This design was run with a modified .lib file in place of the original IHP SG13G2 PDK's. Gate delays, capacitances and power were changed (see the excerpt below), so these are not the results of the original IHP SG13G2. The PDK's .lef, .gds and wire RC files are unchanged.

## src/rtl/regbank_pkg.sv

```systemverilog
// regbank_pkg: shared state encoding, default widths and the hardwired-zero register index.
package regbank_pkg;
  localparam int DATA_W_DEF = 8;
  localparam int ADDR_W_DEF = 5;
  localparam logic [ADDR_W_DEF-1:0] ZERO_REG = 5'd0;
  typedef enum logic [2:0] {
    IDLE = 3'd0,
    RD_A = 3'd1,
    RD_B = 3'd2,
    EXEC = 3'd3,
    WB   = 3'd4
  } state_t;
endpackage

```

## src/rtl/regbank_seq_if.sv

```systemverilog
// regbank_seq_if: decoder, ALU and register-bank signals of the sequencer.
interface regbank_seq_if import regbank_pkg::*; #(
  parameter int DATA_W = DATA_W_DEF,
  parameter int ADDR_W = ADDR_W_DEF
) ();
  logic              start;
  logic [ADDR_W-1:0] rs1;
  logic [ADDR_W-1:0] rs2;
  logic [ADDR_W-1:0] rd;
  logic              wr_en;
  logic              busy;
  logic              ops_valid;
  logic [DATA_W-1:0] op_a;
  logic [DATA_W-1:0] op_b;
  logic [DATA_W-1:0] result;
  logic              result_valid;
  logic              done;
  logic              err;
  logic [ADDR_W-1:0] rb_sel;
  logic [DATA_W-1:0] rb_data_in;
  logic              rb_write;
  logic [DATA_W-1:0] rb_data_out;
  modport slave (
    input  start, rs1, rs2, rd, wr_en, result, result_valid, rb_data_out,
    output busy, ops_valid, op_a, op_b, done, err, rb_sel, rb_data_in, rb_write
  );
  modport master (
    output start, rs1, rs2, rd, wr_en, result, result_valid, rb_data_out,
    input  busy, ops_valid, op_a, op_b, done, err, rb_sel, rb_data_in, rb_write
  );
endinterface

```

## src/rtl/regbank_seq_exec_watchdog.sv

```systemverilog
// exec_watchdog: saturating EXEC-cycle timer that flags expiry at TIMEOUT-1 (TIMEOUT=0 disables it).
module exec_watchdog #(
  parameter int TIMEOUT = 64
) (
  input  logic clk,
  input  logic rst_n,
  input  logic clr,
  input  logic en,
  output logic expire
);
  localparam int W = TIMEOUT > 0 ? $clog2(TIMEOUT + 1) : 1;
  logic [W-1:0] cnt;
  always_ff @(posedge clk or negedge rst_n)
    if (!rst_n) cnt <= '0;
    else if (clr) cnt <= '0;
    else if (en && cnt != '1) cnt <= cnt + 1'b1;
  assign expire = (TIMEOUT != 0) && (cnt == W'(TIMEOUT - 1));
endmodule

```

## src/rtl/regbank_seq.sv

```systemverilog
// regbank_seq: reads two operands through the single-port bank, hands them to the ALU,
// waits for the result and writes it back unless the destination is r0.
module regbank_seq import regbank_pkg::*; #(
  parameter int DATA_W  = DATA_W_DEF,
  parameter int ADDR_W  = ADDR_W_DEF,
  parameter int TIMEOUT = 64
) (
  input logic          clk,
  input logic          rst_n,
  regbank_seq_if.slave bus
);
  state_t            state, state_n;
  logic [ADDR_W-1:0] rs1_q, rs2_q, rd_q;
  logic              wr_en_q;
  logic [DATA_W-1:0] result_q;
  logic              done_n, err_n, expire, wb_go;
  exec_watchdog #(.TIMEOUT(TIMEOUT)) u_wd (
    .clk    (clk),
    .rst_n  (rst_n),
    .clr    (state != EXEC),
    .en     (state == EXEC && !bus.result_valid),
    .expire (expire)
  );
  assign wb_go = wr_en_q && rd_q != ADDR_W'(ZERO_REG);
  always_comb begin
    state_n = state;
    done_n  = 1'b0;
    err_n   = 1'b0;
    case (state)
      IDLE: state_n = bus.start ? RD_A : IDLE;
      RD_A: state_n = RD_B;
      RD_B: state_n = EXEC;
      EXEC: begin
        // a result arriving on the expiry cycle still completes normally
        if (bus.result_valid) begin
          state_n = wb_go ? WB : IDLE;
          done_n  = !wb_go;
        end else if (expire) begin
          state_n = IDLE;
          err_n   = 1'b1;
        end
      end
      WB: begin
        state_n = IDLE;
        done_n  = 1'b1;
      end
      default: state_n = IDLE;
    endcase
  end
  always_ff @(posedge clk or negedge rst_n)
    if (!rst_n) begin
      state         <= IDLE;
      rs1_q         <= '0;
      rs2_q         <= '0;
      rd_q          <= '0;
      wr_en_q       <= 1'b0;
      result_q      <= '0;
      bus.op_a      <= '0;
      bus.op_b      <= '0;
      bus.ops_valid <= 1'b0;
      bus.done      <= 1'b0;
      bus.err       <= 1'b0;
    end else begin
      state         <= state_n;
      bus.ops_valid <= state == RD_B;
      bus.done      <= done_n;
      bus.err       <= err_n;
      if (state == IDLE && bus.start) begin
        rs1_q   <= bus.rs1;
        rs2_q   <= bus.rs2;
        rd_q    <= bus.rd;
        wr_en_q <= bus.wr_en;
      end
      if (state == RD_A) bus.op_a <= bus.rb_data_out;
      if (state == RD_B) bus.op_b <= bus.rb_data_out;
      if (state == EXEC && bus.result_valid) result_q <= bus.result;
    end
  // bank controls come straight from the state register so reset removes rb_write at once
  assign bus.busy       = state != IDLE;
  assign bus.rb_write   = state == WB;
  assign bus.rb_sel     = state == RD_A ? rs1_q : state == RD_B ? rs2_q : state == WB ? rd_q : '0;
  assign bus.rb_data_in = state == WB ? result_q : '0;
endmodule
```

## src/flat_wrapper.sv

```systemverilog
// flat-port wrapper written by rule: the top's interface ports become plain ports
module regbank_seq_flat import regbank_pkg::*;
#(
  parameter int DATA_W  = DATA_W_DEF,
  parameter int ADDR_W  = ADDR_W_DEF,
  parameter int TIMEOUT = 64
)
  (clk, rst_n, bus_start, bus_rs1, bus_rs2, bus_rd, bus_wr_en, bus_result, bus_result_valid, bus_rb_data_out, bus_busy, bus_ops_valid, bus_op_a, bus_op_b, bus_done, bus_err, bus_rb_sel, bus_rb_data_in, bus_rb_write);
  regbank_seq_if #(.DATA_W(DATA_W), .ADDR_W(ADDR_W)) bus_i ();
  input logic clk;
  input logic rst_n;
  input wire logic [$bits(bus_i.start)-1:0] bus_start;
  input wire logic [$bits(bus_i.rs1)-1:0] bus_rs1;
  input wire logic [$bits(bus_i.rs2)-1:0] bus_rs2;
  input wire logic [$bits(bus_i.rd)-1:0] bus_rd;
  input wire logic [$bits(bus_i.wr_en)-1:0] bus_wr_en;
  input wire logic [$bits(bus_i.result)-1:0] bus_result;
  input wire logic [$bits(bus_i.result_valid)-1:0] bus_result_valid;
  input wire logic [$bits(bus_i.rb_data_out)-1:0] bus_rb_data_out;
  output wire logic [$bits(bus_i.busy)-1:0] bus_busy;
  output wire logic [$bits(bus_i.ops_valid)-1:0] bus_ops_valid;
  output wire logic [$bits(bus_i.op_a)-1:0] bus_op_a;
  output wire logic [$bits(bus_i.op_b)-1:0] bus_op_b;
  output wire logic [$bits(bus_i.done)-1:0] bus_done;
  output wire logic [$bits(bus_i.err)-1:0] bus_err;
  output wire logic [$bits(bus_i.rb_sel)-1:0] bus_rb_sel;
  output wire logic [$bits(bus_i.rb_data_in)-1:0] bus_rb_data_in;
  output wire logic [$bits(bus_i.rb_write)-1:0] bus_rb_write;
  assign bus_i.start = bus_start;
  assign bus_i.rs1 = bus_rs1;
  assign bus_i.rs2 = bus_rs2;
  assign bus_i.rd = bus_rd;
  assign bus_i.wr_en = bus_wr_en;
  assign bus_i.result = bus_result;
  assign bus_i.result_valid = bus_result_valid;
  assign bus_i.rb_data_out = bus_rb_data_out;
  assign bus_busy = bus_i.busy;
  assign bus_ops_valid = bus_i.ops_valid;
  assign bus_op_a = bus_i.op_a;
  assign bus_op_b = bus_i.op_b;
  assign bus_done = bus_i.done;
  assign bus_err = bus_i.err;
  assign bus_rb_sel = bus_i.rb_sel;
  assign bus_rb_data_in = bus_i.rb_data_in;
  assign bus_rb_write = bus_i.rb_write;
  regbank_seq #(.DATA_W(DATA_W), .ADDR_W(ADDR_W), .TIMEOUT(TIMEOUT)) u_core (.clk(clk), .rst_n(rst_n), .bus(bus_i));
endmodule
```

## config.mk

```make
export PLATFORM = ihp-sg13g2
export DESIGN_NAME = regbank_seq_flat
export DESIGN_NICKNAME = d
export VERILOG_FILES = /design/src/rtl/regbank_pkg.sv /design/src/rtl/regbank_seq_if.sv /design/src/rtl/regbank_seq_exec_watchdog.sv /design/src/rtl/regbank_seq.sv /design/src/flat_wrapper.sv
export SDC_FILE = /design/constraint.sdc
export NUM_CORES = 1
export LEC_CHECK = 0
export ABC_AREA = 1
export BUFFER_PORTS_ARGS = -buffer_cell sg13g2_buf_2
export CORE_MARGIN = 20
export CORE_UTILIZATION = 30
export CTS_CLUSTER_DIAMETER = 30
export DETAILED_ROUTE_END_ITERATION = 10
export GPL_TIMING_DRIVEN = 0
export HOLD_SLACK_MARGIN = 0.08
export LIB_FILES = /design/modified/sg13g2_stdcell_typ_1p20V_25C.lib
export SLEW_MARGIN = 5
export SYNTH_ARGS = -nofsm -noshare
export SYNTH_HDL_FRONTEND = slang
export SYNTH_SLANG_ARGS = --single-unit
```

## constraint.sdc

```tcl
create_clock -name clk -period 1.1 [get_ports clk]
set_clock_uncertainty 0.15 [all_clocks]
set_input_delay 0.22 -clock clk [delete_from_list [all_inputs] [get_ports clk]]
set_output_delay 0.22 -clock clk [all_outputs]
set_load 0.05 [all_outputs]
```

## ihp-sg13g2_excerpts/config.mk

```make
# Some lines of ihp-sg13g2/config.mk
# The design's config.mk overrides what is set with ?=.
export DONT_USE_CELLS += \
sg13g2_lgcp_1 \
sg13g2_sighold \
sg13g2_slgcp_1 \
sg13g2_dfrbp_2
export CORE_MARGIN ?= 17.5
export PLACE_DENSITY ?= 0.65
export MIN_ROUTING_LAYER    ?= Metal2
export MAX_ROUTING_LAYER    ?= Metal5
```

## ihp-sg13g2_excerpts/tech.lef

```lef
# Some lines of ihp-sg13g2/lef/sg13g2_tech.lef
LAYER Metal2
  TYPE ROUTING ;
  DIRECTION VERTICAL ;
  PITCH 0.48 ;
  WIDTH 0.20 ;
END Metal2
LAYER Metal3
  TYPE ROUTING ;
  DIRECTION HORIZONTAL ;
  PITCH 0.42 ;
  WIDTH 0.20 ;
END Metal3
LAYER Metal4
  TYPE ROUTING ;
  DIRECTION VERTICAL ;
  PITCH 0.48 ;
  WIDTH 0.20 ;
END Metal4
LAYER Metal5
  TYPE ROUTING ;
  DIRECTION HORIZONTAL ;
  PITCH 0.42 ;
  WIDTH 0.20 ;
END Metal5
# Some lines of ihp-sg13g2/lef/sg13g2_stdcell.lef
SITE CoreSite
  CLASS CORE ;
  SIZE 0.48 BY 3.78 ;
END CoreSite
```

## ihp-sg13g2_excerpts/setRC.tcl

```tcl
# Some lines of ihp-sg13g2/setRC.tcl
# Resistance in kohm and capacitance in pF, per um of wire. Final timing uses extracted values instead.
set_layer_rc -layer Metal2 -resistance 2.53519E-03 -capacitance 1.69121E-04
set_layer_rc -layer Metal3 -resistance 1.54329E-03 -capacitance 1.82832E-04
set_layer_rc -layer Metal4 -resistance 6.31424E-04 -capacitance 1.66454E-04
set_layer_rc -layer Metal5 -resistance 6.84051E-04 -capacitance 8.57431E-05
set_wire_rc -signal -resistance 2.07259E-03 -capacitance 1.73072E-04
set_wire_rc -clock -resistance 2.48603E-03 -capacitance 1.44812E-04
```

## ihp-sg13g2_excerpts/modified/cells.lib

```liberty
/* Modified .lib (not the original IHP SG13G2 values) */
/* An excerpt, not the whole library; the values are the modified ones that the flow read. It holds,
   for a selection of cell families, the type with the most instances after synthesis of run 1. It
   also covers part of the worst setup path after synthesis of run 1. Delay tables are given for
   some arcs of that path, cut to the rows and columns near its slews and loads. The other tables
   are samples, cut to their first index points. Everything else is left out. */
/* /design/modified/sg13g2_stdcell_typ_1p20V_25C.lib (modified) */
library (sg13g2_stdcell_typ_1p20V_25C) {
  delay_model : table_lookup;
  capacitive_load_unit (1,pf);
  leakage_power_unit : "1pW";
  time_unit : "1ns";
  voltage_unit : "1V";
  input_threshold_pct_fall : 50;
  input_threshold_pct_rise : 50;
  nom_voltage : 1.2;
  output_threshold_pct_fall : 50;
  output_threshold_pct_rise : 50;
  slew_lower_threshold_pct_fall : 20;
  slew_lower_threshold_pct_rise : 20;
  slew_upper_threshold_pct_fall : 80;
  slew_upper_threshold_pct_rise : 80;
  power_lut_template (POWER_7x7ds1) {
    variable_1 : input_transition_time;
    variable_2 : total_output_net_capacitance;
  }
  lu_table_template (TIMING_DELAY_7x7ds1) {
    variable_1 : input_net_transition;
    variable_2 : total_output_net_capacitance;
  }
  power_lut_template (passive_POWER_7x1ds1) {
    variable_1 : input_transition_time;
  }
  cell (sg13g2_a21oi_1) {
    area : 9.072;
    cell_leakage_power : 66.3967;
    pin (Y) {
      direction : "output";
      function : "!((A1*A2)+B1)";
      timing () {
        related_pin : "A1";
        timing_sense : negative_unate;
        timing_type : combinational;
        cell_rise (TIMING_DELAY_7x7ds1) {
          index_1 ("0.0186, 0.0966, 0.174");
          index_2 ("0.001, 0.0234");
          values ( \
            "0.0356518, 0.135814", \
            "0.0552123, 0.160483", \
            "0.0659198, 0.181224" \
          );
        }
      }
      internal_power () {
        related_pin : "B1";
        rise_power (POWER_7x7ds1) {
          index_1 ("0.0186, 0.0966");
          index_2 ("0.001, 0.0234");
          values ( \
            "0.00158744, 0.00190417", \
            "0.00154536, 0.00172801" \
          );
        }
      }
    }
    pin (A1) {
      direction : "input";
      capacitance : 0.00298378;
    }
    pin (A2) {
      direction : "input";
      capacitance : 0.003019;
    }
    pin (B1) {
      direction : "input";
      capacitance : 0.00284951;
    }
  }
  cell (sg13g2_and2_1) {
    area : 9.072;
    cell_leakage_power : 105.96;
    pin (X) {
      direction : "output";
      function : "(A*B)";
      timing () {
        related_pin : "A";
        timing_sense : positive_unate;
        timing_type : combinational;
        cell_rise (TIMING_DELAY_7x7ds1) {
          index_1 ("0.0186, 0.0966, 0.174");
          index_2 ("0.001, 0.0234, 0.039");
          values ( \
            "0.0596677, 0.121574, 0.160907", \
            "0.0886385, 0.151421, 0.190685", \
            "0.10765, 0.171176, 0.210643" \
          );
        }
      }
    }
    pin (A) {
      direction : "input";
      capacitance : 0.00200862;
    }
    pin (B) {
      direction : "input";
      capacitance : 0.00200353;
    }
  }
  cell (sg13g2_buf_1) {
    area : 7.2576;
    cell_leakage_power : 86.0473;
    pin (X) {
      direction : "output";
      function : "A";
      timing () {
        related_pin : "A";
        timing_sense : positive_unate;
        timing_type : combinational;
        cell_rise (TIMING_DELAY_7x7ds1) {
          index_1 ("0.0186, 0.0966");
          index_2 ("0.001, 0.0234, 0.039");
          values ( \
            "0.0367787, 0.0853331, 0.117579", \
            "0.061401, 0.110429, 0.142727" \
          );
        }
      }
    }
    pin (A) {
      direction : "input";
      capacitance : 0.00181071;
    }
  }
  cell (sg13g2_dfrbpq_1) {
    area : 48.9888;
    cell_leakage_power : 505.411;
    pin (Q) {
      direction : "output";
      function : "IQ";
      timing () {
        related_pin : "CLK";
        timing_sense : non_unate;
        timing_type : rising_edge;
        cell_rise (TIMING_DELAY_7x7ds1) {
          index_1 ("0.0186, 0.0966, 0.174");
          index_2 ("0.001, 0.0234, 0.039");
          values ( \
            "0.184448, 0.261436, 0.312549", \
            "0.228782, 0.306448, 0.357698", \
            "0.259071, 0.336595, 0.387832" \
          );
        }
      }
    }
    pin (CLK) {
      direction : "input";
      capacitance : 0.00249271;
      internal_power () {
        rise_power (passive_POWER_7x1ds1) {
          index_1 ("0.0186, 0.0966");
          values ( \
            "0.00618621, 0.00596988" \
          );
        }
      }
    }
    pin (D) {
      direction : "input";
      capacitance : 0.00127766;
    }
    pin (RESET_B) {
      direction : "input";
      capacitance : 0.00457799;
    }
    ff (IQ,IQN) {
      clear : "RESET_B'";
      clocked_on : "CLK";
      next_state : "D";
    }
  }
  cell (sg13g2_inv_1) {
    area : 5.4432;
    cell_leakage_power : 50.4026;
    pin (Y) {
      direction : "output";
      function : "!(A)";
    }
    pin (A) {
      direction : "input";
      capacitance : 0.00260938;
    }
  }
  cell (sg13g2_inv_2) {
    area : 7.2576;
    pin (Y) {
      direction : "output";
      function : "!(A)";
      timing () {
        related_pin : "A";
        timing_sense : negative_unate;
        timing_type : combinational;
        cell_fall (TIMING_DELAY_7x7ds1) {
          index_1 ("0.0966, 0.174, 0.3294");
          index_2 ("0.0468, 0.078");
          values ( \
            "0.103179, 0.136435", \
            "0.133047, 0.172139", \
            "0.177651, 0.227931" \
          );
        }
      }
    }
    pin (A) {
      direction : "input";
      capacitance : 0.00516414;
    }
  }
  cell (sg13g2_mux2_1) {
    area : 18.144;
    cell_leakage_power : 184.754;
    pin (X) {
      direction : "output";
      function : "(!S*A0)+(S*A1)";
      timing () {
        related_pin : "A0";
        timing_sense : positive_unate;
        timing_type : combinational;
        cell_rise (TIMING_DELAY_7x7ds1) {
          index_1 ("0.0186, 0.0966");
          index_2 ("0.001, 0.0234, 0.039");
          values ( \
            "0.0645429, 0.122237, 0.158501", \
            "0.0935559, 0.151521, 0.187865" \
          );
        }
      }
      internal_power () {
        related_pin : "S";
        rise_power (POWER_7x7ds1) {
          index_1 ("0.0186, 0.0966, 0.174");
          index_2 ("0.001, 0.0234, 0.039");
          values ( \
            "0.00535529, 0.00557985, 0.00559607", \
            "0.0053014, 0.00551457, 0.00554903", \
            "0.005283, 0.00545439, 0.00549073" \
          );
        }
      }
    }
    pin (A0) {
      direction : "input";
      capacitance : 0.00214102;
    }
    pin (A1) {
      direction : "input";
      capacitance : 0.00222115;
    }
    pin (S) {
      direction : "input";
      capacitance : 0.00388874;
    }
  }
  cell (sg13g2_nand2_1) {
    area : 7.2576;
    cell_leakage_power : 54.4346;
    pin (Y) {
      direction : "output";
      function : "!(A*B)";
      timing () {
        related_pin : "A";
        timing_sense : negative_unate;
        timing_type : combinational;
        cell_rise (TIMING_DELAY_7x7ds1) {
          index_1 ("0.0186, 0.0966, 0.174");
          index_2 ("0.001, 0.0234, 0.039, 0.0648");
          values ( \
            "0.0258985, 0.0990207, 0.148309, 0.229619", \
            "0.0498244, 0.147645, 0.198692, 0.28056", \
            "0.0617644, 0.186171, 0.243315, 0.328284" \
          );
        }
      }
    }
    pin (A) {
      direction : "input";
      capacitance : 0.0023376;
    }
    pin (B) {
      direction : "input";
      capacitance : 0.00241228;
    }
  }
  cell (sg13g2_nand3_1) {
    area : 9.072;
    pin (Y) {
      direction : "output";
      function : "!(A*B*C)";
      timing () {
        related_pin : "B";
        timing_sense : negative_unate;
        timing_type : combinational;
        cell_fall (TIMING_DELAY_7x7ds1) {
          index_1 ("0.0186, 0.0966");
          index_2 ("0.039, 0.0648, 0.108");
          values ( \
            "0.321074, 0.496366, 0.78935", \
            "0.36085, 0.536348, 0.829914" \
          );
        }
      }
    }
    pin (A) {
      direction : "input";
      capacitance : 0.00233261;
    }
    pin (B) {
      direction : "input";
      capacitance : 0.00243769;
    }
    pin (C) {
      direction : "input";
      capacitance : 0.00241313;
    }
  }
  cell (sg13g2_nor2_1) {
    area : 7.2576;
    cell_leakage_power : 49.7541;
    pin (Y) {
      direction : "output";
      function : "!(A+B)";
      timing () {
        related_pin : "B";
        timing_sense : negative_unate;
        timing_type : combinational;
        cell_fall (TIMING_DELAY_7x7ds1) {
          index_1 ("0.0186, 0.0966");
          index_2 ("0.001, 0.0234, 0.039");
          values ( \
            "0.0269846, 0.0907009, 0.1331", \
            "0.0531317, 0.147331, 0.193345" \
          );
        }
      }
    }
    pin (A) {
      direction : "input";
      capacitance : 0.00237173;
    }
    pin (B) {
      direction : "input";
      capacitance : 0.00227687;
    }
  }
}
```

The following results are with the modified .lib, not the original.
Word level (Yosys, flattened, before mapping)

Index checks and enable logic that the tools add are counted.

Register bits after elaboration: 53
Output and inout bits: 34

$add $sub $neg: 1
Eq/ne operators: 8
Multiplexer cells: 16
Reductions and logical operators: 11

Operators by type and width:

| cell                                                  | count |
|---|---|
| 2-to-1 mux 5 bit                                      | 3 |
| 2-to-1 mux 7 bit                                      | 2 |
| one-hot mux 3 bit (4 select lines)                    | 1 |
| 2-to-1 mux 3 bit                                      | 3 |
| 2-to-1 mux 8 bit                                      | 1 |
| adder 7 x 1 -> 7 bit, second input constant           | 1 |
| == test 7 x 6 -> 1 bit, second input constant         | 1 |
| inequality test 7 bit, second input constant          | 1 |
| == test 3 x 2 -> 1 bit, second input constant         | 2 |
| inequality test 3 x 2 -> 1 bit, second input constant | 2 |
| logical AND 1 bit                                     | 5 |
| 2-to-1 mux 1 bit                                      | 5 |
| nonzero test 5 bit                                    | 1 |
| == test 3 x 1 -> 1 bit, second input constant         | 1 |
| == test 3 bit, second input constant                  | 1 |
| zero test 3 bit                                       | 1 |
| nonzero test 3 bit                                    | 1 |
| zero test 1 bit                                       | 2 |
| one-hot mux 1 bit (2 select lines)                    | 1 |
| nonzero test 2 bit                                    | 1 |

Logic depth before layout (Yosys ltp)

Gate-level depths: netlist of run 1.

Depth in word-level cells: 5
Mapped depth: 9
Gate-level depth less buffers: 8

Modules after synthesis

From an unflattened synthesis of run 1, not the netlist that was laid out.

Cell total of the unflattened synthesis: 251
Area, all modules: 4,407.2 um2

Modules (own cells, without submodules):

| module        | times used | cells each | area each (um2) | sequential area each (um2) |
|---|---|---|---|---|
| regbank_seq   | 1          | 194        | 3,646.9         | 2,253.5 |
| exec_watchdog | 1          | 57         | 760.2           | 342.9 |

Worst setup path after synthesis of run 1

No wires, ideal clock.

Path kind: flip-flop to output port
Start point: reg u_core.state[0]
End point: out bus_rb_sel[0]
Data arrival time: 0.985 ns
Data required time: 0.730 ns
Setup slack: -0.255 ns
Stages on the path, launching flop included: 6
Cell sequence: dfrbpq_1 -> nor2_1 -> nand2_1 -> inv_2 -> nand2_1 -> nand3_1

Longest elaborated chain between the ends: 4
Elaborated cells between the ends (all ways): 6
Those cells by class: eq/ne (3); mux (3)

RTL lines:

| item                          | RTL line           | RTL |
|---|---|---|
| from (decl)                   | regbank_seq.sv:12  | `state_t state, state_n;` |
| from (signal assigned)        | regbank_seq.sv:64  | `state <= state_n;` |
| == test 3 bit                 | --                 |  |
| named net bus_rb_write        | flat_wrapper.sv:28 | `output wire logic [$bits(bus_i.rb_write)-1:0] bus_rb_write;` |
| 2-to-1 mux 5 bit (3 in a row) | regbank_seq.sv:81  | `assign bus.rb_sel = state == RD_A ? rs1_q : state == RD_B ? rs2_q : state == WB ? rd_q : '0;` |
| to (decl)                     | flat_wrapper.sv:26 | `output wire logic [$bits(bus_i.rb_sel)-1:0] bus_rb_sel;` |

The timed path passes the listed nets, and every way through them passes these cells.

Final worst setup path of run 1

Start point: reg u_core.state[1]
End point: out bus_rb_data_in[5]

Longest elaborated chain between the ends: 2

RTL lines:

| item             | RTL line           | RTL |
|---|---|---|
| == test 3 bit    | regbank_seq.sv:82  | `assign bus.rb_data_in = state == WB ? result_q : '0;` |
| 2-to-1 mux 8 bit | regbank_seq.sv:82  |  |
| to (decl)        | flat_wrapper.sv:27 | `output wire logic [$bits(bus_i.rb_data_in)-1:0] bus_rb_data_in;` |

No other way between the ends.

Cells and area after synthesis of run 1, for the excerpt's cell types

Cells by type:

| cell                          | count | total area (um2) |
|---|---|---|
| dfrbpq_1                      | 53    | 2,596.4 |
| a21oi_1                       | 31    | 281.2 |
| nor2_1                        | 25    | 181.4 |
| inv_1                         | 25    | 136.1 |
| mux2_1                        | 23    | 417.3 |
| nand2_1                       | 23    | 166.9 |
| nand3_1                       | 10    | 90.7 |
| buf_1                         | 5     | 36.3 |
| inv_2                         | 4     | 29.0 |
| and2_1                        | 1     | 9.1 |
| types not in the excerpt (12) | 29    | 313.9 |
| total                         | 229   | 4,258.4 |

Cell delays on the worst setup path before layout of run 1

No wires, ideal clock.

Path kind: flip-flop to output port
Launch clock arrival: 0.0000 ns

Arc by arc:

| cell     | timing arc | edge in and out | slew at the input (ns) | load (pF) | arc delay (ns) | output arrival (ns) |
|---|---|---|---|---|---|---|
| dfrbpq_1 | CLK to Q   | rise to rise    | 0.0000                 | 0.0098    | 0.2041         | 0.2041 |
| nor2_1   | B to Y     | rise to fall    | 0.0602                 | 0.0069    | 0.0620         | 0.2661 |
| nand2_1  | A to Y     | fall to rise    | 0.0457                 | 0.0240    | 0.1177         | 0.3838 |
| inv_2    | A to Y     | rise to fall    | 0.1268                 | 0.0643    | 0.1348         | 0.5186 |
| nand2_1  | A to Y     | fall to rise    | 0.1050                 | 0.0025    | 0.0580         | 0.5765 |
| nand3_1  | B to Y     | rise to fall    | 0.0439                 | 0.0500    | 0.4088         | 0.9853 |

Data arrival time: 0.9853 ns
Data required time: 0.7300 ns
Setup slack: -0.2553 ns

The following results are with the modified .lib, not the original.
==> flow_summary.toml, run 1 <==
[status]
status = "complete, but fails checks"
violations = "setup timing"

[layout]
seq_area_um2 = 2610
multiInputGateArea_um2 = 1590
final_common_cell = "buf_2"
antenna-diode-count = 0
design_area_um2 = 6970
nets = 454
syn2layout_area_growth_pct = 63.7
mostFrequentLayoutCells = "buf_2, buf_1, dfrbpq_1, dlygate4sd3_1"
drive_gt1_share_pct = 42.6
fillCellCount = 742

[floorplan]
die_area_um2 = 25300
n_tap_cell = 0
start_util_pct = 31.7
die_height_um = 159
ioPinCount = 70
num_rows = 30
fp.dieW_um = 159
core_area_um2 = 13400

[setup_path]
cp_top_family = "buffers and inverters"
crit_slowest_cell = "dfrbpq_2"
crit_path_end_kind = "primary output"
max_stage_delay_ns = 0.22
worst_path_most_repeated_cell = "buf_8"
path_cells = "buf_1 > nor2_2 > nand2_2 > buf_8 > buf_2 > buf_8 > nor2b_2 > buf_8"
required_ns = 0.73
critPathBufInv = 5
start_kind = "flip-flop"
arrival_ns = 0.94
path_class = "reg2out"
cp_max_fo = 4

[drt]
wl_per_cell_um = 25.4
dr.first_iter.drc_count = 114
drt_first_pass_iters = 4
drc = 0
vias_per_cell = 5.28
antenna_left = 0
vias = 2233
wirelength_mm = 10.7

[placement]
place_hpwl_mm = 7.15
placedInstanceArea_um2 = 5060
place_congestion = 0.530
numPortBuffers = 69

[synthesis]
synth_fp_nets = 265
synth_top_area_share_pct = 61.0
synth_seq_cells = 53
yosys.area.top_type = "dfrbpq_1"
syn_area_per_cell_um2 = 18.6
syn_area_um2 = 4260
yosysWarnings = 1
synthCells = 229
synth.area.top_cells = "dfrbpq_1, mux2_1, a21oi_1, nor2_1, nand2_1"
ys_seq_area_share_pct = 61.0
synth_cell_types = 22

[clock_network]
htree_levels = 3
cts_num_sinks = 53
cts_buffer_depth = 2
cts.clk_slew.worst_paths_ns = 0.04
clock_tree.root_cell = "buf_4"
cts_tree = "done"
numCtsBuffers = 9
clock_latency_ns = 0.15

[timing]
clock.fmax_ghz = 0.762
rsz0062_at_grt = "yes"
finalSetupViolCount = 44
period_minus_slack_ns = 1.31
final.setup.worst_slack_ns = -0.212
max-slew-margin-rel_pct = 92.9
drv_fanout = 0
worst_pin_slew_ns = 0.178
min_period_over_period_pct = 119
maxSlewViolCount = 0
hold_violations = 0

[power_and_ir_drop]
p_leak_nw = 389
power_frac_comb_pct = 50.3
p_clk_share_pct = 10.6
seq_power_share_pct = 39.2
power_density_nw_per_um2 = 876
ir_drop_v = 0.0120
power_mw = 6.11
sw_frac_of_total_pct = 40.7
p_int_mw = 3.62
p_sw_mw = 2.48

[global_routing]
grt_first_pass_wirelength_mm = 15.8
grt_usage_pct = 5.52
grt_start_max_net_pins = 9
grt_overflow = 0
grt_pass1_vias = 2274
grt_antenna_before_repair = 0

[job]
drv_cap = 0

[min_path]
hold_path_class = "in2reg"
-- kinds of logic (layout without fill, tap and decap cells) --
family / Yosys count / in the layout / synth area share, %
flip-flops: 53 / 53 / 61.0
multiplexers: 23 / 23 / 9.80
buffers and inverters: 37 / 231 / 5.50
AO/OA/AOI/OAI: 35 / 35 / 7.93
AND/OR/NAND/NOR: 81 / 81 / 15.8
-- per-layer routing --
layer | vias to the layer above | global-route usage [%] | wire length, µm
Metal5 | - | 0 | 4
Metal4 | 2 | 0.178 | 317
Metal3 | 60 | 8.66 | 4560
Metal2 | 999 | 13.9 | 5860
Metal1 | 1172 | - | -
-- worst paths after layout --
kind / startpoint / end / slack [ns] / cells past startpoint
max in group asynchronous: rst_n / u_core.result_q[5] / 0.10 / 5
min in group asynchronous: rst_n / u_core.wr_en_q / 0.18 / 2
hold reg to reg: u_core.u_wd.cnt[2] / u_core.u_wd.cnt[2] / 0.16 / 2
hold / removal: bus_result_valid / u_core.bus.err / 0.13 / 4
setup reg to reg: u_core.state[2] / u_core.state[0] / -0.16 / 15
setup / recovery: u_core.state[1] / bus_rb_data_in[5] / -0.21 / 8
-- cells in the mapped netlist (all sizes together) --
| cell | number |
|---|---|
| a21o | 1 |
| a21oi | 34 |
| and2 | 1 |
| buf | 8 |
| dfrbpq | 53 |
| inv | 29 |
| mux2 | 23 |
| nand2 | 27 |
| nand2b | 2 |
| nand3 | 10 |
| nand3b | 1 |
| nor2 | 27 |
| nor2b | 9 |
| nor3 | 4 |
-- repair_timing --
item                                    CTS  global route
hold buffers                             32             0
setup buffers                            44            29
resized for setup                        84            53
endpoints found under the setup margin   53            63
hold endpoints to repair                 40             0
pin swaps                                18            15
-- worst min-delay path: cells and delay by family --
kind | cells | cell delay (ns)
and+or+nand+nor | 2 | 0.09
buffers and inverters | 2 | 0.09
-- through the flow --
stage / util (%) / setup WS (ns) / std cells / hold WS, ns / setup TNS [ns]
6_report: 51.9 / -0.212 / 423 / 0.127 / -3.59
2_1_floorplan: - / -0.174 / 229 / 0.126 / -1.07
3_5_place_dp: 37.6 / -0.372 / 314 / 0.144 / -7.44
4_1_cts: 48.1 / -0.176 / 401 / 0.112 / -2.94
3_3_place_gp: 36.8 / -0.228 / 298 / 0.138 / -2.87
5_1_grt: 51.9 / -0.287 / 423 / 0.128 / -6.31
-- flip-flops by register name, summed over array words and instances (netlist names) --
signal	cells
u_core.bus.op_a	8
u_core.bus.op_b	8
u_core.result_q	8
u_core.u_wd.cnt	7
u_core.rd_q	5
u_core.rs1_q	5
u_core.rs2_q	5
u_core.state	3
u_core.bus.done	1
u_core.bus.err	1
u_core.bus.ops_valid	1
u_core.wr_en_q	1
-- final cells by class --
| class | count | area share (%) |
|---|---|---|
| sequential | 53 | 37.4 |
| timing repair buffer | 178 | 31.9 |
| multi-input combinational | 139 | 22.8 |
| inverter | 29 | 3.15 |
| clock buffer | 13 | 2.29 |
| buffer | 8 | 2.24 |
| clock inverter | 3 | 0.234 |
-- power groups by stage --
stage,Combinational [mW],Sequential (mW),Clock [mW]
6_report,3.07,2.39,0.645
4_1_cts,2.71,2.40,0.669
5_1_grt,3.33,2.48,0.737
3_5_place_dp,2.22,2.39,0
3_3_place_gp,2.11,2.36,0
2_1_floorplan,1.09,2.78,0
(Power assumes the default switching activity.)
==> run 2: changes to the inputs <==
Settings changed: MAX_ROUTING_LAYER set to Metal4.
The following results are with the modified .lib, not the original.
==> run 2 against run 1 <==
Effect of this change:
- the run still ends with setup timing unresolved
- critical path depth did not move
- cell count fell by 0.24%
- wire length fell by 0.46%
- non-clock buffer count fell by 1
- critical path type unchanged
- largest cell class unchanged
==> flow_summary.toml, run 2 (synthesized netlist as in run 1, its figures left out) <==
[status]
status = "complete, but fails checks"
violations = "setup timing"

[layout]
instances_no_fill = 422
nets = 453
syn2layout_area_growth_pct = 64.6
reg.largest.list = "u_core.bus.op_a (8), u_core.bus.op_b (8), u_core.result_q (8)"
final_common_cell = "buf_2"
antenna-diode-count = 0
fin_util_pct = 52.1
mostFrequentLayoutCells = "buf_2, buf_1, dfrbpq_1, dlygate4sd3_1"
drive_gt1_share_pct = 42.9

[timing]
finalSetupViolCount = 38
maxSlewViolCount = 0
clock.fmax_ghz = 0.766
final.setup.worst_slack_ns = -0.205
worst_pin_slew_ns = 0.178
max-slew-margin-rel_pct = 92.9
drv_fanout = 0
hold_violations = 0
period_minus_slack_ns = 1.30
rsz0062_at_grt = "yes"
min_period_over_period_pct = 119

[power_and_ir_drop]
power_frac_comb_pct = 50.3
p_leak_nw = 387
sw_frac_of_total_pct = 40.3
ir_drop_v = 0.0111
power_density_nw_per_um2 = 875
p_sw_mw = 2.47
seq_power_share_pct = 39.1
p_int_mw = 3.66
p_clk_share_pct = 10.6

[floorplan]
die_height_um = 159
n_tap_cell = 0
die_area_um2 = 25300
num_rows = 30
start_util_pct = 31.7
core_area_um2 = 13400
ioPinCount = 70
fp.dieW_um = 159

[setup_path]
required_ns = 0.73
path_class = "reg2out"
start_kind = "flip-flop"
crit_path_end_kind = "primary output"
regToRegSetupSlack_ns = -0.16
worstRegToRegCells = 14
cp_max_fo = 4
arrival_ns = 0.93
r2r-end = "u_core.state[0]"
r2r-start = "u_core.state[1]"

[drt]
wl_metal2_mm = 5.85
metal3WireLength_mm = 4.50
drt_first_pass_iters = 4
vias = 2210
dr.first_iter.drc_count = 98
antenna_left = 0
wirelength_mm = 10.7
drc = 0
vias_per_cell = 5.24
wl_metal4_um = 337
wl_per_cell_um = 25.3

[clock_network]
cts_tree = "done"
numCtsBuffers = 9
htree_levels = 3
cts_num_sinks = 53
cts.clk_slew.worst_paths_ns = 0.04
clock_tree.root_cell = "buf_4"
clock_latency_ns = 0.15
cts_buffer_depth = 2

[min_path]
min_from = "bus_result_valid"
min_path_cells = 4
hold_end = "u_core.bus.err"
hold_path_class = "in2reg"

[global_routing]
grt_pass1_vias = 2298
grt_antenna_before_repair = 0
grt_usage_pct = 7.67
grt_first_pass_wirelength_mm = 15.9
grt_overflow = 0
grt_start_max_net_pins = 9

[placement]
place_congestion = 0.658
numPortBuffers = 69
place_hpwl_mm = 7.15
numPlacedInstances = 314

[job]
drv_cap = 0
[run 2: cell count changes in the layout (fill, tap and decap cells not counted), sizes merged]
| cell | previous run | this run |
|---|---|---|
| buf | 167 | 166 |
[run 2: stage by stage]
| step | power (mW) | area (µm²) | TNS (ns) | hold slack (ns) | worst slack [ns] |
|---|---|---|---|---|---|
| finish | 6.13 | 7010 | -3.48 | 0.127 | -0.205 |
| floorplan | 3.87 | 4320 | -1.07 | 0.126 | -0.174 |
| CTS | 5.78 | 6470 | -2.94 | 0.112 | -0.176 |
| detailed placement | 4.61 | 5060 | -7.44 | 0.144 | -0.372 |
| global route | 6.58 | 7010 | -6.58 | 0.128 | -0.274 |
| global placement | 4.47 | 4940 | -2.87 | 0.138 | -0.228 |
[run 2: how the worst max path moves through the flow]
stage / startpoint / endpoint / slack (ns) / cells past startpoint
after global routing: u_core.state[0] / bus_rb_sel[2] / -0.27 / 8
after detailed placement: u_core.state[0] / bus_rb_sel[2] / -0.37 / 7
after floorplan: u_core.state[1] / bus_rb_sel[0] / -0.17 / 5
final: u_core.state[0] / bus_rb_data_in[5] / -0.20 / 8
after global placement: u_core.state[0] / bus_rb_sel[1] / -0.23 / 6
after CTS: u_core.state[2] / bus_rb_sel[3] / -0.18 / 7
[run 2: routing by layer]
layer	part of all wire, %	track usage [%]	vias to the layer above
Metal5	0	-	-
Metal4	3.2	0.320	0
Metal3	42	8.61	51
Metal2	55	13.8	991
Metal1	-	-	1168
[run 2: layout make-up]
class	instances	area [µm²]
timing repair buffer	177	2260
sequential	53	2610
fill	743	6430
buffer	8	158
clock inverter	3	16.3
clock buffer	13	160
inverter	29	220
multi-input combinational	139	1590
[run 2: what timing repair did]
action,CTS,global route
gates resized for setup,84,55
endpoints found under the hold margin,40,0
setup endpoints to repair,53,63
pin swaps,18,17
setup buffers,44,27
hold buffers,32,0
[run 2: critical path, stage by stage (launching register included)]
cell      delay (ns)
dfrbpq_2        0.22
buf_2           0.06
nor2_2          0.08
nand2_2         0.10
buf_8           0.08
buf_2           0.06
buf_8           0.05
nor2b_2         0.06
buf_8           0.07
[run 2: power groups by stage]
stage                     Clock, mW  Combinational, mW  Sequential (mW)
after floorplan                   0               1.09             2.78
after global placement            0               2.11             2.36
after detailed placement          0               2.22             2.39
after CTS                     0.669               2.71             2.40
after global routing          0.737               3.36             2.48
final                         0.648               3.09             2.40
==> run 3: changes to the inputs <==
Settings changed: CELL_PAD_IN_SITES_DETAIL_PLACEMENT set to 1, CELL_PAD_IN_SITES_GLOBAL_PLACEMENT set to 2, PLACE_DENSITY_LB_ADDON set to 0.1.
The following results are with the modified .lib, not the original.
==> run 3 against run 2 <==
Effect of this change:
- the flow still finishes with violations (setup timing)
- total power rose by 0.48%
- critical path depth decreased by 1
- die area stayed put
- non-clock buffer count grew 4
- clock power is 5.1% lower
- worst hold slack gained 0.027 ns
- maximum frequency up 2.6%
- worst setup slack better by 0.033 ns
- via count fell by 3.7%
- largest cell class unchanged
- largest power group unchanged
==> flow_summary.toml, run 3 (synthesized netlist as in run 1, its figures left out) <==
[placement]
numPlacedInstances = 315
numPortBuffers = 69
dp_slack_ns = -0.354
place_congestion = 0.663
place_hpwl_mm = 7.42

[floorplan]
num_rows = 30
n_tap_cell = 0
die_height_um = 159
die_area_um2 = 25300
ioPinCount = 70
core_area_um2 = 13400
start_util_pct = 31.7
fp.dieW_um = 159

[power_and_ir_drop]
ir_drop_v = 0.00843
p_leak_nw = 351
power_density_nw_per_um2 = 873

[min_path]
min_from = "u_core.u_wd.cnt[3]"
hold_path_class = "reg2reg"
hold_end = "u_core.u_wd.cnt[3]"
min_path_cells = 2

[clock_network]
clock_latency_ns = 0.16
cts_tree = "done"
cts.clk_slew.worst_paths_ns = 0.04
htree_levels = 3
numCtsBuffers = 9
cts_buffer_depth = 2
clock_tree.root_cell = "buf_4"
cts_num_sinks = 53

[setup_path]
required_ns = 0.73
worstRegToRegCells = 15
start_kind = "flip-flop"
critPathLaunch = "u_core.state[1]"
path_class = "reg2out"
regToRegSetupSlack_ns = -0.12
crit_path_end_kind = "primary output"
cp_max_fo = 3
r2r-end = "u_core.state[0]"
r2r-start = "u_core.state[2]"
arrival_ns = 0.90

[timing]
final.setup.worst_slack_ns = -0.172
rsz0062_at_grt = "yes"
whs_ns = 0.154
worst_pin_slew_ns = 0.189
drv_fanout = 0
period_minus_slack_ns = 1.27
hold_violations = 0
maxSlewViolCount = 0
clock.fmax_ghz = 0.786
max-slew-margin-rel_pct = 92.5
finalSetupViolCount = 40
min_period_over_period_pct = 116

[layout]
drive_gt1_share_pct = 44.3
syn2layout_area_growth_pct = 65.7
fin_util_pct = 52.5
reg.largest.list = "u_core.bus.op_a (8), u_core.bus.op_b (8), u_core.result_q (8)"
nets = 457
instances_no_fill = 422
mostFrequentLayoutCells = "buf_2, dfrbpq_1, buf_1, dlygate4sd3_1"
antenna-diode-count = 0
final_common_cell = "buf_2"

[drt]
vias_per_cell = 5.04
vias = 2128
antenna_left = 0
wl_per_cell_um = 26.3
drc = 0
wirelength_mm = 11.1
dr.first_iter.drc_count = 43
drt_first_pass_iters = 3

[job]
drv_cap = 0

[status]
violations = "setup timing"
status = "complete, but fails checks"

[global_routing]
grt_first_pass_wirelength_mm = 17.0
grt_pass1_vias = 2410
grt_start_max_net_pins = 9
grt_overflow = 0
grt_usage_pct = 8.41
grt_antenna_before_repair = 0
[run 3: cell count changes in the layout (fill, tap and decap cells not counted), moves of 2 or more]
| cell | delta |
|---|---|
| buf_2 | +4 |
| buf_8 | +3 |
| buf_4 | -2 |
| buf_1 | -5 |
[run 3: cell type report]
type	count	area, µm²
fillers	871	6390
clock buffers	9	131
flip-flops and latches	53	2610
repair buffers	183	2370
multi-input cells	139	1600
inverters	29	221
clock inverters	3	16.3
plain buffers	6	111
[run 3: report_power, final]
group	total, mW	internal (mW)	switching (mW)
logic	3.16	1.34	1.83
registers	2.38	2.12	0.266
clock network	0.615	0.221	0.393
total	6.16	3.68	2.49
[run 3: worst max path at each step]
stage                                   end  cells past startpoint
after floorplan               bus_rb_sel[0]                      5
after global placement        bus_rb_sel[0]                      6
after detailed placement      bus_rb_sel[0]                      7
after CTS                     bus_rb_sel[0]                      7
after global routing          bus_rb_sel[2]                      7
final                     bus_rb_data_in[1]                      7
[run 3: per-layer routing]
layer	part of all wire [%]	wire length (µm)	vias to the layer above	GRT usage, %
Metal2	54	6040	945	15.1
Metal3	45	5040	6	9.69
Metal1	-	-	1177	-
Metal5	0	0	-	-
Metal4	0.26	29	0	0
[run 3: timing repair]
action	CTS	global route
hold buffers	32	0
gates resized for setup	93	56
hold endpoints to repair	40	0
setup buffers	60	30
endpoints found under the setup margin	59	60
gates cloned	0	0
pin swaps	20	29
[run 3: critical path, cell delays in order, from the launching register on]
cell and delay [ns]:
dfrbpq_2 0.23, nor2_2 0.11, nand2_2 0.09, buf_8 0.08
buf_1 0.05, buf_8 0.05, nor2b_2 0.06, buf_8 0.07
[run 3: through the flow]
step	TNS [ns]	power (mW)	instance area (µm²)
5_1_grt	-5.57	6.63	7060
6_report	-2.61	6.16	7060
3_3_place_gp	-6.22	4.52	4940
4_1_cts	-3.43	5.89	6700
3_5_place_dp	-6.87	4.61	5070
2_1_floorplan	-1.07	3.87	4320
